File: config.mk
export PLATFORM = asap7
export DESIGN_NAME = fetch_stage
export DESIGN_NICKNAME = d
export VERILOG_FILES = /design/src/rtl/core_pkg.sv /design/src/rtl/fetch_stage_if_id_hold.sv /design/src/rtl/fetch_stage.sv
export SDC_FILE = /design/constraint.sdc
export NUM_CORES = 1
export LEC_CHECK = 0
export ABC_AREA = 1
export BUFFER_PORTS_ARGS = -buffer_cell BUFx2_ASAP7_75t_R
export CORE_ASPECT_RATIO = 1.25
export CORE_MARGIN = 2.5
export CORE_UTILIZATION = 30
export CORNER = BC
export CTS_BUF_LIST = BUFx4_ASAP7_75t_R
export CTS_CLUSTER_DIAMETER = 40
export CTS_CLUSTER_SIZE = 25
export DETAILED_ROUTE_END_ITERATION = 8
export GPL_ROUTABILITY_DRIVEN = 0
export PLACE_DENSITY_LB_ADDON = 0.25
export SLEW_MARGIN = 20
export SYNTH_ARGS = -nofsm -noshare
export SYNTH_HDL_FRONTEND = slang
export SYNTH_SLANG_ARGS = --single-unit
File: constraint.sdc
# times in ps, capacitances in fF
create_clock -name clk -period 200 [get_ports clk]
set_input_delay 10 -clock clk [delete_from_list [all_inputs] [get_ports clk]]
set_output_delay 10 -clock clk [all_outputs]
set_load 5 [all_outputs]
File: src/rtl/core_pkg.sv
// core_pkg: shared types and constants for the RV32I fetch path.
//   if_sel_e  - next-PC source select driven from EX
//   NOP_INSTR - canonical NOP (addi x0, x0, 0)
//   XLEN      - architectural register width
package core_pkg;

  localparam int XLEN = 32;

  localparam logic [XLEN-1:0] NOP_INSTR = 32'h0000_0013;

  typedef enum logic [1:0] {
    IF_SEL_SEQ    = 2'd0,
    IF_SEL_BRANCH = 2'd1,
    IF_SEL_JALR   = 2'd2
  } if_sel_e;

endpackage

File: src/rtl/fetch_stage_if_id_hold.sv
// if_id_hold: hold buffer and instruction select for the IF/ID register.
// The instruction memory has one cycle of read latency, so during a stall the
// word on imem_rdata moves on to the next address. The first stall cycle
// captures it here and later stall cycles present the captured copy.
// Ports:
//   clk, rst_n    - clock, synchronous active-low reset
//   flush         - IF/ID invalidate (wins over hold and load)
//   load          - IF/ID load enable; 0 = hold
//   if_id_valid   - IF/ID valid bit from the stage register
//   imem_rdata    - instruction memory read data
//   if_id_instr   - instruction presented to decode (NOP when invalid)
module if_id_hold
  import core_pkg::*;
(
  input  logic            clk,
  input  logic            rst_n,
  input  logic            flush,
  input  logic            load,
  input  logic            if_id_valid,
  input  logic [XLEN-1:0] imem_rdata,
  output logic [XLEN-1:0] if_id_instr
);

  logic            hold_valid;
  logic [XLEN-1:0] hold_instr;

  always_ff @(posedge clk) begin
    if (!rst_n) begin
      hold_valid <= 1'b0;
      hold_instr <= NOP_INSTR;
    end else if (flush || load) begin
      hold_valid <= 1'b0;
    end else if (!hold_valid) begin
      // Only the first stall cycle sees the word belonging to IF/ID.
      hold_instr <= imem_rdata;
      hold_valid <= 1'b1;
    end
  end

  always_comb begin
    if_id_instr = NOP_INSTR;
    if (if_id_valid) begin
      if_id_instr = hold_valid ? hold_instr : imem_rdata;
    end
  end

endmodule

File: src/rtl/fetch_stage.sv
// fetch_stage: instruction fetch and IF/ID pipeline register for the
// five-stage RV32I core.
// Parameters:
//   RESET_PC - PC value after reset
//   CNT_W    - width of the saturating performance counters
// Ports:
//   clk, rst_n        - clock, synchronous active-low reset
//   pc_en             - allow sequential PC advance
//   if_id_en          - IF/ID load enable (0 = hold)
//   if_id_flush       - invalidate IF/ID
//   if_mux_sel_ex     - next-PC source (0 seq, 1 branch, 2 jalr, 3 seq)
//   branch_target_ex  - branch/JAL target
//   jalr_target_ex    - JALR target
//   imem_addr         - instruction memory address (the PC register)
//   imem_rdata        - instruction memory data, one cycle after the address
//   if_id_pc          - PC of the instruction in IF/ID
//   if_id_pc_plus4    - if_id_pc + 4
//   if_id_instr       - instruction in IF/ID, NOP when invalid
//   if_id_valid       - IF/ID holds a real instruction
//   stall_cnt         - cycles with IF/ID holding a valid instruction
//   flush_cnt         - cycles with a flush request
module fetch_stage
  import core_pkg::*;
#(
  parameter logic [31:0] RESET_PC = 32'h0000_0000,
  parameter int          CNT_W    = 16
) (
  input  logic             clk,
  input  logic             rst_n,
  input  logic             pc_en,
  input  logic             if_id_en,
  input  logic             if_id_flush,
  input  logic [1:0]       if_mux_sel_ex,
  input  logic [31:0]      branch_target_ex,
  input  logic [31:0]      jalr_target_ex,
  output logic [31:0]      imem_addr,
  input  logic [31:0]      imem_rdata,
  output logic [31:0]      if_id_pc,
  output logic [31:0]      if_id_pc_plus4,
  output logic [31:0]      if_id_instr,
  output logic             if_id_valid,
  output logic [CNT_W-1:0] stall_cnt,
  output logic [CNT_W-1:0] flush_cnt
);

  localparam logic [CNT_W-1:0] CNT_MAX = '1;

  if_sel_e          pc_sel;
  logic [XLEN-1:0]  pc_q;
  logic [XLEN-1:0]  pc_next;

  assign pc_sel = if_sel_e'(if_mux_sel_ex);

  // Redirects ignore pc_en; encoding 3 falls through to sequential fetch.
  always_comb begin
    pc_next = pc_en ? pc_q + 32'd4 : pc_q;
    case (pc_sel)
      IF_SEL_BRANCH: pc_next = {branch_target_ex[31:2], 2'b00};
      IF_SEL_JALR:   pc_next = {jalr_target_ex[31:2], 2'b00};
      default:       ;
    endcase
  end

  always_ff @(posedge clk) begin
    if (!rst_n) begin
      pc_q <= RESET_PC;
    end else begin
      pc_q <= pc_next;
    end
  end

  assign imem_addr = pc_q;

  always_ff @(posedge clk) begin
    if (!rst_n) begin
      if_id_pc    <= '0;
      if_id_valid <= 1'b0;
    end else if (if_id_flush) begin
      if_id_valid <= 1'b0;
    end else if (if_id_en) begin
      if_id_pc    <= pc_q;
      if_id_valid <= 1'b1;
    end
  end

  assign if_id_pc_plus4 = if_id_pc + 32'd4;

  if_id_hold u_hold (
    .clk         (clk),
    .rst_n       (rst_n),
    .flush       (if_id_flush),
    .load        (if_id_en),
    .if_id_valid (if_id_valid),
    .imem_rdata  (imem_rdata),
    .if_id_instr (if_id_instr)
  );

  always_ff @(posedge clk) begin
    if (!rst_n) begin
      stall_cnt <= '0;
      flush_cnt <= '0;
    end else begin
      if (!if_id_en && if_id_valid && stall_cnt != CNT_MAX) begin
        stall_cnt <= stall_cnt + 1'b1;
      end
      if (if_id_flush && flush_cnt != CNT_MAX) begin
        flush_cnt <= flush_cnt + 1'b1;
      end
    end
  end

endmodule

# Yosys cells after proc, flatten, opt, wreduce, memory -nomap -nowiden
# Index checks and enable logic that the tools add are counted.
op_classes:
  add_sub_neg: 4
  n_eq_ne: 4
  muxes: 5
  bitwise: 2
  n_reduce_logical: 8
ops:
  columns: ["op", "n"]
  rows:
  - ["$mux 32", 3]
  - ["$add 32x3->32 const B", 2]
  - ["$pmux 32 s2", 1]
  - ["$add 16x1->16 const B", 2]
  - ["$ne 16x16->1 const B", 2]
  - ["$logic_and 1x1->1", 3]
  - ["$reduce_bool 3->1", 1]
  - ["$eq 2x1->1 const B", 1]
  - ["$eq 2x2->1 const B", 1]
  - ["$not 1->1", 2]
  - ["$reduce_and 2->1", 1]
  - ["$reduce_or 2->1", 1]
  - ["$logic_not 1->1", 1]
  - ["$logic_or 1x1->1", 1]
  - ["$mux 1", 1]
totals:
  ff_bits: 130
  inputBits: 103
  out_inout_bits: 161
  wordCells: 30

# Longest topological paths before layout
# Gate-level depths: netlist of the first run.
depth:
  depth_word: 3
  mapped_depth: 9

# Modules after synthesis
# From an unflattened synthesis of the first run, not the netlist that was laid out.
hier_totals:
  cells_unflattened: 1087
  area_unflattened_um2: 128.508
modules_own_cells:
  columns: ["mod", "instances", "cells_each", "area_each_um2"]
  rows:
  - ["fetch_stage", 1, 773, 94.187]
  - ["if_id_hold", 1, 314, 34.321]

# Worst setup path before layout of the first run
# OpenSTA, ideal clock, no wires.
synth_path:
  kind: "register to output"
  startpoint: "register if_id_pc[2]"
  endpoint: "output if_id_pc_plus4[20]"
  t_arrival_ps: 217.8
  required_time_ps: 190.0
  path_slack_ps: -27.8
  path_stages_with_launch: 9
  path_buffers: 0
  path_cell_list: "DFFHQNx1 NOR2x1 AND2x4 AND2x4 NAND2x2 INVx1 NAND2x2 NOR2x1 XOR2x2"
synth_via:
  elab_chain_len: 1
synth_lines:
  columns: ["item", "line", "source"]
  rows:
  - ["from (decl)", "fetch_stage.sv:38", "output logic [31:0] if_id_pc,"]
  - ["from (signal assigned)", "fetch_stage.sv:81", "if_id_pc <= pc_q;"]
  - ["$add 32x3->32", "fetch_stage.sv:86", "assign if_id_pc_plus4 = if_id_pc + 32'd4;"]
  - ["to (decl)", "fetch_stage.sv:39", "output logic [31:0] if_id_pc_plus4,"]
# No other way between the ends.

# Worst setup path after layout of the first run
layout_path:
  startpoint: "register if_id_pc[3]"
  endpoint: "output if_id_pc_plus4[27]"
# The elaborated chain is that of the path after synthesis.

==> qor.json, run 1 <==
{
  "global_route": {
    "grt_max_degree": 42,
    "grt_pass1_wl_um": 5920,
    "grt.total_usage": 0.0733,
    "via_count_of_the_first_global_routing_pass": 10900,
    "grt_overflow_total": 0
  },
  "finish": {
    "drive_gt1_frac": 0.547,
    "final-seq-area_um2": 36.8,
    "num_antenna_cells": 0,
    "final_cell_area_um2": 185,
    "finish.net_count": 1761,
    "fill_cells": 2071,
    "synthToLayoutAreaGrowth_pct": 48.8,
    "multi_input_area_um2": 79.8
  },
  "critical_path": {
    "worstSetupPathType": "reg -> out",
    "arrival_ps": 252,
    "cp_slowest_stage_delay_ps": 46,
    "worst_setup_path_end_kind": "output pin",
    "crit_path_max_delay_cell_type": "DFFHQNx1",
    "worst_setup_path_start_kind": "register",
    "crit_chain": "NOR2x2, AND2x4, AND2x4, BUFx6f, NAND3x2, NOR2x2, NAND2x1, XOR2x2, BUFx6f",
    "worst-endpoint-required_ps": 190,
    "critical_path.max_fanout": 6
  },
  "routing": {
    "route.detailed.vias_per_inst": 6.11,
    "wl_m4_um": 427,
    "antenna_violating_nets_post_route": 0,
    "routedWlPerCell_um": 2.15,
    "detail_route.wirelength_um": 3950,
    "detailedRoute.firstPassIterationCount": 4,
    "m3RoutedLength_um": 2010,
    "detailed_routing_wirelength_on_m2_um": 1380,
    "drt_iter0_drc": 136,
    "vias": 11200,
    "top_layer": "M5",
    "drc": 0
  },
  "placed_design": {
    "dpl_cell_area_um2": 152,
    "dp.final_hpwl_um": 3010,
    "placement.io_buffers": 253
  },
  "pwr": {
    "leakage_uw": 0.120,
    "pwr_per_cell_area_nw_per_um2": 14100,
    "irDropWorstVdd_uv": 5130
  },
  "clock_network": {
    "cts_buffers": 17,
    "clk_pin_slew_ps": 20,
    "clkSinkCount": 126,
    "tritoncts": "built",
    "clock_latency_ps": 59,
    "ctsLongestPathBuffers": 2,
    "htree_num_levels": 4,
    "root_buffer_selected_by_cts": "BUFx4"
  },
  "sta": {
    "finalMaxSlewViolations": 0,
    "fmaxAchievable_ghz": 3.81,
    "worst_setup_margin_ps": -62.2,
    "timing.final.crit_share": 1.31,
    "clock-skew-final_ps": 4.11,
    "tightest_slew_ps": 105,
    "tns_ps": -1654,
    "finalWorstPathRequiredPeriod_ps": 262,
    "number_of_setup_violations_in_the_final_report": 59,
    "total_count_of_hold_check_failures_in_the_final_report": 0,
    "setup_repair_after_global_routing_missed_its_margin": "true",
    "max-slew-margin-rel": 0.673
  },
  "job": {
    "max_cap_viol_count": 0
  },
  "floorplanning": {
    "chipWidth_um": 23.2,
    "rows": 83,
    "floorplan.io_pins": 264,
    "start_util": 0.306,
    "fp.dieArea_um2": 644,
    "core_region_area_um2": 407,
    "chipHeight_um": 27.8
  },
  "logic_synthesis": {
    "netlist_instances": 1034,
    "synth_seq_area_share": 0.296,
    "combined_area_of_all_synthesized_cells_um2": 124,
    "syn_avg_cell_area_um2": 0.120,
    "yosysWarningCount": 1,
    "post_synth_num_cell_types": 32,
    "postSynthRegisterBits": 126
  },
  "outcome": {
    "outcome": "complete, but fails checks",
    "violations": "negative setup slack"
  },
  "worst_hold_path": {
    "hold_class": "in -> reg"
  }
}
## kinds of logic after synthesis
logic type / count (synthesis) / share of synthesized area
buf+inv: 189 / 0.0830
simple gates: 375 / 0.293
compound gates: 310 / 0.285
other cells: 1 / 0.000352
xor+xnor: 33 / 0.0426
flops: 126 / 0.296
## worst paths after layout
path | from | end | slack [ps] | depth (start not counted)
worst min-delay path | imem_rdata[8] | u_hold.hold_instr[8] | 7 | 6
worst max-delay path | if_id_pc[3] | if_id_pc_plus4[27] | -62 | 9
worst min register to register | stall_cnt[15] | stall_cnt[15] | 37 | 1
worst max register to register | imem_addr[2] | imem_addr[10] | 6 | 8
## sequential cells by signal, summed over array words and instances, names as in the netlist
| signal | flops |
|---|---|
| flush_cnt | 16 |
| if_id_pc | 30 |
| if_id_valid | 1 |
| imem_addr | 30 |
| stall_cnt | 16 |
| u_hold.hold_instr | 32 |
| u_hold.hold_valid | 1 |
## layout make-up
type                            instances  area share
Tie cell                                6     0.00142
Clock inverter                         15     0.00655
Multi-Input combinational cell        718       0.432
Inverter                              128      0.0313
Sequential cell                       126       0.199
Timing Repair Buffer                  661       0.294
Clock buffer                           17     0.00939
Tap cell                              166      0.0262
## layout by cell type (no fill, tap or decap), types with 4 or more instances in the layout
cell type | netlist | final
NAND3x1 | 24 | 23
AND2x4 | 3 | 4
DFFHQNx2 | 0 | 4
OA21x2 | 48 | 48
AO22x1 | 5 | 5
INVx2 | 8 | 17
BUFx4 | 0 | 18
OAI21x1 | 33 | 33
OA211x2 | 33 | 33
XOR2x2 | 33 | 33
NAND2x2 | 10 | 44
BUFx2 | 59 | 456
INVx1 | 120 | 115
AND2x2 | 18 | 17
NAND2x1 | 154 | 120
INVx4 | 0 | 4
AOI22x1 | 4 | 4
OR2x2 | 6 | 6
AO21x1 | 71 | 71
BUFx12f | 0 | 6
DFFHQNx1 | 126 | 122
AOI21x1 | 93 | 93
NOR2x2 | 8 | 14
BUFx6f | 2 | 37
NOR2x1 | 120 | 114
BUFx3 | 0 | 160
TIELOx1 | 1 | 6
AOI221x1 | 20 | 20
INVx3 | 0 | 4
AND3x1 | 19 | 17
## cells in the mapped netlist
library cell / count / area share
NOR3x1: 3 / 0.0039
OR2x2: 6 / 0.0042
OA21x2: 48 / 0.039
NAND3x2: 1 / 0.0023
AND3x1: 19 / 0.013
NAND3x1: 24 / 0.031
INVx2: 8 / 0.0038
DFFHQNx1: 126 / 0.30
AO32x1: 1 / 0.00094
BUFx2: 59 / 0.035
BUFx6f: 2 / 0.0023
TIELOx1: 1 / 0.00035
AND3x4: 1 / 0.0016
OAI21x1: 33 / 0.031
AND2x2: 18 / 0.013
XOR2x2: 33 / 0.043
AO21x1: 71 / 0.050
NAND2x2: 10 / 0.012
OR4x1: 3 / 0.0025
INVx1: 120 / 0.042
OA211x2: 33 / 0.031
AOI211x1: 2 / 0.0028
AOI221x1: 20 / 0.033
AND2x4: 3 / 0.0035
NOR2x2: 8 / 0.0094
NAND2x1: 154 / 0.11
AOI22x1: 4 / 0.0047
NOR2x1: 120 / 0.084
OR3x1: 2 / 0.0014
AND4x1: 3 / 0.0025
AO22x1: 5 / 0.0053
AOI21x1: 93 / 0.087
## routing by layer
metal	up-vias	GRT usage
M5	0	0.0200
M6	0	0
M7	-	0
M1	4621	-
M3	508	0.161
M2	5976	0.133
M4	126	0.0411
## stage by stage
step	power [uW]	hold WS, ps	std cells	setup slack [ps]	util
2_1_floorplan	1570	12.3	1039	-6.22	-
3_3_place_gp	1770	25.9	1493	-1.47	0.375
3_5_place_dp	1770	26.0	1493	-2.16	0.375
4_1_cts	2610	3.41	1827	-68.6	0.449
5_1_grt	2690	4.48	1837	-74.7	0.455
6_report	2610	7.39	1837	-62.2	0.455
## worst max-delay path: cells and delay by family (launching register included)
| family | cells | cell delay [ps] |
|---|---|---|
| XOR/XNOR | 1 | 28 |
| flip-flops | 1 | 46 |
| buffers and inverters | 2 | 27 |
| AND/OR/NAND/NOR | 6 | 87 |
## repair_timing
item,4_1_cts,5_1_grt
setup endpoints to repair,59,67
setup buffers,32,14
hold buffers,263,0
cloned,7,0
endpoints found under the hold margin,94,0
gates resized for setup,146,29
pin swaps,40,26
## where the power goes
group	switching, uW	total (uW)	internal [uW]
combinational	454	883	429
sequential	43.9	1060	1010
clock	425	668	244
total	922	2610	1690
(Power assumes the default switching activity.)
==> run 2, diff against run 1 <==
- CELL_PAD_IN_SITES_DETAIL_PLACEMENT: not set -> 0
- CELL_PAD_IN_SITES_GLOBAL_PLACEMENT: not set -> 1
==> qor.json, run 2 (same netlist as run 1, synthesis figures left out) <==
{
  "sta": {
    "fin_worst_hold_slack": {"value": 5.05, "unit": "ps", "change": "was 7.39 ps"},
    "total_count_of_hold_check_failures_in_the_final_report": {"value": 0, "change": "unchanged"},
    "max-slew-margin-rel": {"value": 0.296, "change": "was 0.673"},
    "fmaxAchievable": {"value": 3.88, "unit": "GHz", "change": "was 3.81 GHz"},
    "worst_setup_margin": {"value": -57.5, "unit": "ps", "change": "was -62.2 ps"},
    "number_of_setup_violations_in_the_final_report": {"value": 57, "change": "was 59"},
    "clock-skew-final": {"value": 4.52, "unit": "ps", "change": "was 4.11 ps"},
    "setup_repair_after_global_routing_missed_its_margin": {"value": "true", "change": "unchanged"},
    "tns": {"value": -1372, "unit": "ps", "change": "was -1654 ps"},
    "finalWorstPathRequiredPeriod": {"value": 258, "unit": "ps", "change": "was 262 ps"},
    "finalMaxSlewViolations": {"value": 0, "change": "unchanged"},
    "tightest_slew": {"value": 225, "unit": "ps", "change": "was 105 ps"},
    "timing.final.crit_share": {"value": 1.29, "change": "was 1.31"}
  },
  "finish": {
    "final_cell_area": {"value": 184, "unit": "um^2", "change": "was 185 um^2"},
    "num_antenna_cells": {"value": 0, "change": "unchanged"},
    "largest_register_ffs": {"value": 32, "change": "unchanged"},
    "final-seq-area": {"value": 36.8, "unit": "um^2", "change": "unchanged"},
    "drive_gt1_frac": {"value": 0.542, "change": "was 0.547"},
    "postLayoutCoreUtil": {"value": 0.452, "change": "was 0.455"},
    "layout.cells.most_common_list": {"value": "BUFx2 (435), BUFx3 (162), DFFHQNx1 (122)", "change": "was BUFx2 (456), BUFx3 (160), DFFHQNx1 (122)"},
    "finish.net_count": {"value": 1744, "change": "was 1761"},
    "fill_cells": {"value": 2244, "change": "was 2071"},
    "synthToLayoutAreaGrowth": {"value": 48.0, "unit": "%", "change": "was 48.8%"},
    "multi_input_area": {"value": 80.0, "unit": "um^2", "change": "was 79.8 um^2"},
    "largest_register": {"value": "u_hold.hold_instr", "change": "unchanged"},
    "mostFrequentLayoutCell": {"value": "BUFx2", "change": "unchanged"}
  },
  "clock_network": {
    "clock_latency": {"value": 57, "unit": "ps", "change": "was 59 ps"},
    "ctsLongestPathBuffers": {"value": 2, "change": "unchanged"},
    "cts_buffers": {"value": 17, "change": "unchanged"},
    "htree_num_levels": {"value": 4, "change": "unchanged"},
    "clk_pin_slew": {"value": 18, "unit": "ps", "change": "was 20 ps"},
    "clkSinkCount": {"value": 126, "change": "unchanged"},
    "root_buffer_selected_by_cts": {"value": "BUFx4", "change": "unchanged"},
    "tritoncts": {"value": "built", "change": "unchanged"}
  },
  "floorplanning": {
    "floorplan.io_pins": {"value": 264, "change": "unchanged"},
    "core_region_area": {"value": 407, "unit": "um^2", "change": "unchanged"},
    "start_util": {"value": 0.306, "change": "unchanged"},
    "chipHeight": {"value": 27.8, "unit": "um", "change": "unchanged"},
    "chipWidth": {"value": 23.2, "unit": "um", "change": "unchanged"},
    "fp.dieArea": {"value": 644, "unit": "um^2", "change": "unchanged"},
    "rows": {"value": 83, "change": "unchanged"}
  },
  "outcome": {
    "outcome": {"value": "complete, but fails checks", "change": "unchanged"},
    "violations": {"value": "negative setup slack", "change": "unchanged"}
  },
  "critical_path": {
    "cp_slowest_stage_delay": {"value": 42, "unit": "ps", "change": "was 46 ps"},
    "critical_path.max_fanout": {"value": 5, "change": "was 6"},
    "worst_setup_path_start_kind": {"value": "register", "change": "unchanged"},
    "arrival": {"value": 248, "unit": "ps", "change": "was 252 ps"},
    "crit_path_max_delay_cell_type": {"value": "DFFHQNx1", "change": "unchanged"},
    "crit_chain": {"value": "NOR2x1, AND2x4, AND2x4, NAND2x2, INVx2, NAND2x2, NOR2x2, XOR2x2, BUFx6f", "change": "was NOR2x2, AND2x4, AND2x4, BUFx6f, NAND3x2, NOR2x2, NAND2x1, XOR2x2, BUFx6f"},
    "worst-endpoint-required": {"value": 190, "unit": "ps", "change": "about the same"},
    "worst_setup_path_end_kind": {"value": "output pin", "change": "unchanged"},
    "worstSetupPathType": {"value": "reg -> out", "change": "unchanged"}
  },
  "global_route": {
    "grt_use_m4": {"value": 0.0357, "change": "was 0.0411"},
    "grt_max_degree": {"value": 49, "change": "was 42"},
    "grt_pass1_wl": {"value": 5950, "unit": "um", "change": "was 5920 um"},
    "routing_layer_with_the_top_usage_in_global_route": {"value": "M3", "change": "unchanged"},
    "globalRoutem2Util": {"value": 0.137, "change": "was 0.133"},
    "via_count_of_the_first_global_routing_pass": {"value": 10700, "change": "was 10900"},
    "grt_overflow_total": {"value": 0, "change": "unchanged"},
    "grt.total_usage": {"value": 0.0735, "change": "was 0.0733"},
    "use_m3": {"value": 0.161, "change": "about the same"}
  },
  "pwr": {
    "leakage": {"value": 0.120, "unit": "uW", "change": "about the same"},
    "irDropWorstVdd": {"value": 4880, "unit": "uV", "change": "was 5130 uV"},
    "post-layout-total-power": {"value": 2570, "unit": "uW", "change": "was 2610 uW"},
    "pwr_per_cell_area": {"value": 14000, "unit": "nW/um^2", "change": "was 14100 nW/um^2"}
  },
  "routing": {
    "m3RoutedLength": {"value": 2010, "unit": "um", "change": "about the same"},
    "detailedRoute.firstPassIterationCount": {"value": 4, "change": "unchanged"},
    "detail_route.wirelength": {"value": 3950, "unit": "um", "change": "about the same"},
    "wl_m4": {"value": 371, "unit": "um", "change": "was 427 um"},
    "vias": {"value": 11000, "change": "was 11200"},
    "routedWlPerCell": {"value": 2.17, "unit": "um", "change": "was 2.15 um"},
    "detailed_routing_wirelength_on_m2": {"value": 1400, "unit": "um", "change": "was 1380 um"},
    "route.detailed.vias_per_inst": {"value": 6.07, "change": "was 6.11"},
    "antenna_violating_nets_post_route": {"value": 0, "change": "unchanged"},
    "drc": {"value": 0, "change": "unchanged"},
    "drt_iter0_drc": {"value": 80, "change": "was 136"}
  },
  "placed_design": {
    "dpl_cell_area": {"value": 152, "unit": "um^2", "change": "about the same"},
    "placement.io_buffers": {"value": 253, "change": "unchanged"},
    "dp.final_hpwl": {"value": 3070, "unit": "um", "change": "was 3010 um"}
  },
  "worst_hold_path": {
    "hold_class": {"value": "in -> reg", "change": "unchanged"}
  },
  "job": {
    "max_cap_viol_count": {"value": 0, "change": "unchanged"}
  }
}
## run 2: cell type report
cell class                      count  share of cell area
Clock buffer                       19              0.0105
Tap cell                          166              0.0263
Sequential cell                   126               0.200
Multi-Input combinational cell    718               0.435
Clock inverter                     13             0.00492
Tie cell                            6             0.00143
Inverter                          128              0.0314
Timing Repair Buffer              644               0.290
## run 2: what timing repair did
action,in CTS,in global routing
setup buffers,40,19
hold endpoints to repair,76,3
gates cloned,8,0
gates resized for setup,150,18
endpoints found under the setup margin,58,84
pin swaps,48,14
hold buffers,237,3
## run 2: final timing paths
| path | depth (start not counted) | start | to | slack, ps |
|---|---|---|---|---|
| hold / removal | 5 | if_id_flush | flush_cnt[2] | 5 |
| setup / recovery | 9 | if_id_pc[5] | if_id_pc_plus4[25] | -58 |
| hold reg to reg | 1 | stall_cnt[15] | stall_cnt[15] | 36 |
| setup reg to reg | 8 | imem_addr[3] | imem_addr[14] | 7 |
## run 2: per-stage QoR
step	std cells	setup slack [ps]
6_report	1820	-57.5
5_1_grt	1820	-70.5
4_1_cts	1799	-62.6
3_5_place_dp	1482	-0.778
3_3_place_gp	1482	-0.0374
2_1_floorplan	1039	-6.22
## run 2: worst max-delay path, delay by kind of cell, from the launching register on
family	cells	cell delay, ps
flip-flops	1	42
buffers and inverters	2	22
XOR/XNOR	1	28
AND/OR/NAND/NOR	6	95
## run 2: power breakdown
part           internal, uW  total [uW]  leakage (uW)  switching (uW)
registers              1010        1060        0.0206            46.0
clock network           253         639       0.00203             386
logic                   425         874        0.0971             449
total                  1690        2570         0.120             881
## run 2: routing by layer
layer  vias up  part of all wire
M5           0             0.044
M2        5835              0.35
M6           0                 0
M4         140             0.094
M3         479              0.51
M7           -                 0
M1        4586                 -
==> run 3, diff against run 2 <==
- SYNTH_HIERARCHICAL: not set -> 1
- SYNTH_MINIMUM_KEEP_SIZE: not set -> 0
==> qor.json, run 3 <==
{
  "outcome": {
    "outcome": {"value": "complete, but fails checks", "change": "unchanged"},
    "violations": {"value": "negative setup slack", "change": "unchanged"}
  },
  "placed_design": {
    "dp.final_hpwl": {"value": 3120, "unit": "um", "change": "was 3070 um"},
    "placement.io_buffers": {"value": 253, "change": "unchanged"},
    "dpl_cell_area": {"value": 157, "unit": "um^2", "change": "was 152 um^2"}
  },
  "logic_synthesis": {
    "synth_seq_area_share": {"value": 0.286, "change": "was 0.296"},
    "synthArstFlopShare": {"value": 0, "change": "unchanged"},
    "post_synth_num_cell_types": {"value": 40, "change": "was 32"},
    "synth.largest_area_cell": {"value": "DFFHQNx1", "change": "unchanged"},
    "yosysWarningCount": {"value": 33, "change": "was 1"},
    "netlist_instances": {"value": 1087, "change": "was 1034"},
    "most_frequently_used_flop_master_after_synthesis": {"value": "DFFHQNx1", "change": "unchanged"},
    "yosys.area.top_type_share": {"value": 0.286, "change": "was 0.296"},
    "synth.cells.most_frequent": {"value": "INVx1 (166), NAND2x1 (166), DFFHQNx1 (126), NOR2x1 (95), AOI21x1 (92)", "change": "was NAND2x1 (154), DFFHQNx1 (126), INVx1 (120), NOR2x1 (120), AOI21x1 (93)"},
    "combined_area_of_all_synthesized_cells": {"value": 129, "unit": "um^2", "change": "was 124 um^2"},
    "post_synth_main_area_contributors": {"value": "DFFHQNx1 (29%), NAND2x1 (11%), AOI21x1 (8.4%)", "change": "was DFFHQNx1 (30%), NAND2x1 (11%), AOI21x1 (8.7%)"},
    "syn_avg_cell_area": {"value": 0.118, "unit": "um^2", "change": "was 0.120 um^2"},
    "postSynthRegisterBits": {"value": 126, "change": "unchanged"}
  },
  "sta": {
    "total_count_of_hold_check_failures_in_the_final_report": {"value": 0, "change": "unchanged"},
    "worst_setup_margin": {"value": -63.3, "unit": "ps", "change": "was -57.5 ps"},
    "max-slew-margin-rel": {"value": 0.732, "change": "was 0.296"},
    "finalMaxSlewViolations": {"value": 0, "change": "unchanged"},
    "finalWorstPathRequiredPeriod": {"value": 263, "unit": "ps", "change": "was 258 ps"},
    "timing.final.crit_share": {"value": 1.32, "change": "was 1.29"},
    "fin_worst_hold_slack": {"value": 2.53, "unit": "ps", "change": "was 5.05 ps"},
    "clock-skew-final": {"value": 6.43, "unit": "ps", "change": "was 4.52 ps"},
    "tightest_slew": {"value": 85.8, "unit": "ps", "change": "was 225 ps"},
    "number_of_setup_violations_in_the_final_report": {"value": 58, "change": "was 57"},
    "setup_repair_after_global_routing_missed_its_margin": {"value": "true", "change": "unchanged"},
    "fmaxAchievable": {"value": 3.80, "unit": "GHz", "change": "was 3.88 GHz"}
  },
  "finish": {
    "layout.cells.most_common_list": {"value": "BUFx2 (451), BUFx3 (166), INVx1 (164)", "change": "was BUFx2 (435), BUFx3 (162), DFFHQNx1 (122)"},
    "drive_gt1_frac": {"value": 0.531, "change": "was 0.542"},
    "num_antenna_cells": {"value": 0, "change": "unchanged"},
    "finish.net_count": {"value": 1823, "change": "was 1744"},
    "postLayoutCoreUtil": {"value": 0.454, "change": "was 0.452"},
    "synthToLayoutAreaGrowth": {"value": 48.0, "unit": "%", "change": "about the same"},
    "fill_cells": {"value": 2219, "change": "was 2244"},
    "mostFrequentLayoutCell": {"value": "BUFx2", "change": "unchanged"},
    "final_cell_area": {"value": 190, "unit": "um^2", "change": "was 184 um^2"},
    "largest_register_ffs": {"value": 32, "change": "unchanged"},
    "largest_register": {"value": "u_hold/hold_instr", "change": "was u_hold.hold_instr"}
  },
  "critical_path": {
    "worst_setup_path_start_kind": {"value": "register", "change": "unchanged"},
    "worst-r2r-setup-slack": {"value": 8, "unit": "ps", "change": "was 7 ps"},
    "worst-endpoint-required": {"value": 190, "unit": "ps", "change": "about the same"},
    "critical_path.max_fanout": {"value": 6, "change": "was 5"},
    "ff2ff_path_depth": {"value": 8, "change": "unchanged"},
    "worst_setup_path_end_kind": {"value": "output pin", "change": "unchanged"},
    "arrival": {"value": 253, "unit": "ps", "change": "was 248 ps"},
    "worstSetupPathType": {"value": "reg -> out", "change": "unchanged"},
    "worstReg2RegStart": {"value": "stall_cnt[0]", "change": "was imem_addr[3]"},
    "critical_path.reg2reg.endpoint": {"value": "stall_cnt[9]", "change": "was imem_addr[14]"}
  },
  "clock_network": {
    "clk_pin_slew": {"value": 17, "unit": "ps", "change": "was 18 ps"},
    "tritoncts": {"value": "built", "change": "unchanged"},
    "ctsLongestPathBuffers": {"value": 2, "change": "unchanged"},
    "root_buffer_selected_by_cts": {"value": "BUFx4", "change": "unchanged"},
    "htree_num_levels": {"value": 4, "change": "unchanged"},
    "cts_buffers": {"value": 17, "change": "unchanged"},
    "clock_latency": {"value": 60, "unit": "ps", "change": "was 57 ps"},
    "clkSinkCount": {"value": 126, "change": "unchanged"}
  },
  "floorplanning": {
    "chipWidth": {"value": 23.5, "unit": "um", "change": "was 23.2 um"},
    "rows": {"value": 84, "change": "was 83"},
    "start_util": {"value": 0.307, "change": "was 0.306"},
    "fp.dieArea": {"value": 662, "unit": "um^2", "change": "was 644 um^2"},
    "floorplan.io_pins": {"value": 264, "change": "unchanged"},
    "chipHeight": {"value": 28.1, "unit": "um", "change": "was 27.8 um"},
    "core_region_area": {"value": 419, "unit": "um^2", "change": "was 407 um^2"}
  },
  "worst_hold_path": {
    "hold_class": {"value": "in -> reg", "change": "unchanged"},
    "hold_path_sink": {"value": "u_hold/hold_instr[22]", "change": "was flush_cnt[2]"},
    "worstHoldPathCells": {"value": 4, "change": "was 5"},
    "hp-start": {"value": "rst_n", "change": "was if_id_flush"}
  },
  "routing": {
    "vias": {"value": 11400, "change": "was 11000"},
    "detail_route.wirelength": {"value": 4010, "unit": "um", "change": "was 3950 um"},
    "routedWlPerCell": {"value": 2.11, "unit": "um", "change": "was 2.17 um"},
    "antenna_violating_nets_post_route": {"value": 0, "change": "unchanged"},
    "route.detailed.vias_per_inst": {"value": 6.01, "change": "was 6.07"},
    "drt_iter0_drc": {"value": 121, "change": "was 80"},
    "drc": {"value": 0, "change": "unchanged"},
    "detailedRoute.firstPassIterationCount": {"value": 4, "change": "unchanged"}
  },
  "pwr": {
    "irDropWorstVdd": {"value": 4130, "unit": "uV", "change": "was 4880 uV"},
    "post-layout-total-power": {"value": 2610, "unit": "uW", "change": "was 2570 uW"},
    "leakage": {"value": 0.127, "unit": "uW", "change": "was 0.120 uW"},
    "pwr_per_cell_area": {"value": 13700, "unit": "nW/um^2", "change": "was 14000 nW/um^2"}
  },
  "global_route": {
    "grt_overflow_total": {"value": 0, "change": "unchanged"},
    "grt_max_degree": {"value": 44, "change": "was 49"},
    "grt.total_usage": {"value": 0.0724, "change": "was 0.0735"},
    "via_count_of_the_first_global_routing_pass": {"value": 11200, "change": "was 10700"},
    "grt_pass1_wl": {"value": 6070, "unit": "um", "change": "was 5950 um"}
  },
  "job": {
    "max_cap_viol_count": {"value": 0, "change": "unchanged"}
  }
}
-- run 3: cell types whose count changed in the layout (fill, tap and decap cells not counted), sizes merged, moves of 5 or more --
cell   previous run  this run
AND3             20        59
BUF             663       687
OA21             48        21
OR2               6         1
INV             141       194
NOR2            128       103
NAND3            25        15
AO21             71        39
AND2             21        29
NAND2           164       183
OAI21            33        62
-- run 3: worst max-delay path by stage --
stage / from / end / slack [ps]
after global routing: if_id_pc[2] / if_id_pc_plus4[26] / -77
final: if_id_pc[2] / if_id_pc_plus4[26] / -63
after floorplan: if_id_pc[2] / if_id_pc_plus4[26] / -13
after CTS: if_id_pc[2] / if_id_pc_plus4[28] / -71
after detailed placement: if_id_pc[3] / if_id_pc_plus4[26] / -6
after global placement: if_id_pc[3] / if_id_pc_plus4[26] / -6
-- run 3: cell families after synthesis --
group,count (synthesis),share of synthesized area
xor+xnor,33,0.0412
other cells,1,0.000340
flops,126,0.286
compound gates,283,0.265
simple gates,404,0.305
buf+inv,240,0.103
-- run 3: through the flow --
step	instances	worst slack [ps]	setup TNS, ps
after floorplan	1092	-13.4	-61.6
after global placement	1565	-5.70	-9.32
after detailed placement	1565	-6.43	-14.8
after CTS	1880	-70.8	-1878
after global routing	1901	-76.8	-2306
final	1901	-63.3	-1577
-- run 3: area by class of cell --
| type | count | area, um^2 | share of cell area |
|---|---|---|---|
| multi-input cells | 720 | 81.3 | 0.427 |
| repair buffers | 668 | 55.9 | 0.294 |
| flip-flops and latches | 126 | 36.8 | 0.193 |
| inverters | 181 | 8.24 | 0.0433 |
| well taps | 168 | 4.90 | 0.0258 |
| clock buffers | 19 | 1.94 | 0.0102 |
| clock inverters | 13 | 0.904 | 0.00475 |
| tie cells | 6 | 0.262 | 0.00138 |
-- run 3: worst max-delay path: stages, from the launching register on --
cell	delay [ps]
DFFHQNx2	46
NOR2x2	13
NAND2x2	12
NOR2x2	9
AND2x4	16
NAND2x2	20
NOR2x1	15
AND2x2	20
XOR2x2	25
BUFx6f	14
-- run 3: power breakdown --
group | switching (uW) | internal [uW]
Clock | 385 | 253
Combinational | 470 | 428
Sequential | 55.2 | 1010
-- run 3: what timing repair did --
| item | 4_1_cts | 5_1_grt |
|---|---|---|
| resized for setup | 172 | 28 |
| endpoints found under the hold margin | 65 | 6 |
| gates cloned | 5 | 0 |
| hold buffers | 250 | 6 |
| endpoints found under the setup margin | 59 | 60 |
| setup buffers | 28 | 17 |
| pin swaps | 38 | 28 |
-- run 3: layer usage --
metal	wire (um)	global-route usage	vias up
M1	-	-	4761
M2	1510	0.144	6041
M3	1920	0.147	503
M4	433	0.0407	115
M5	152	0.0201	2
M6	0	0	0
M7	0	0	-
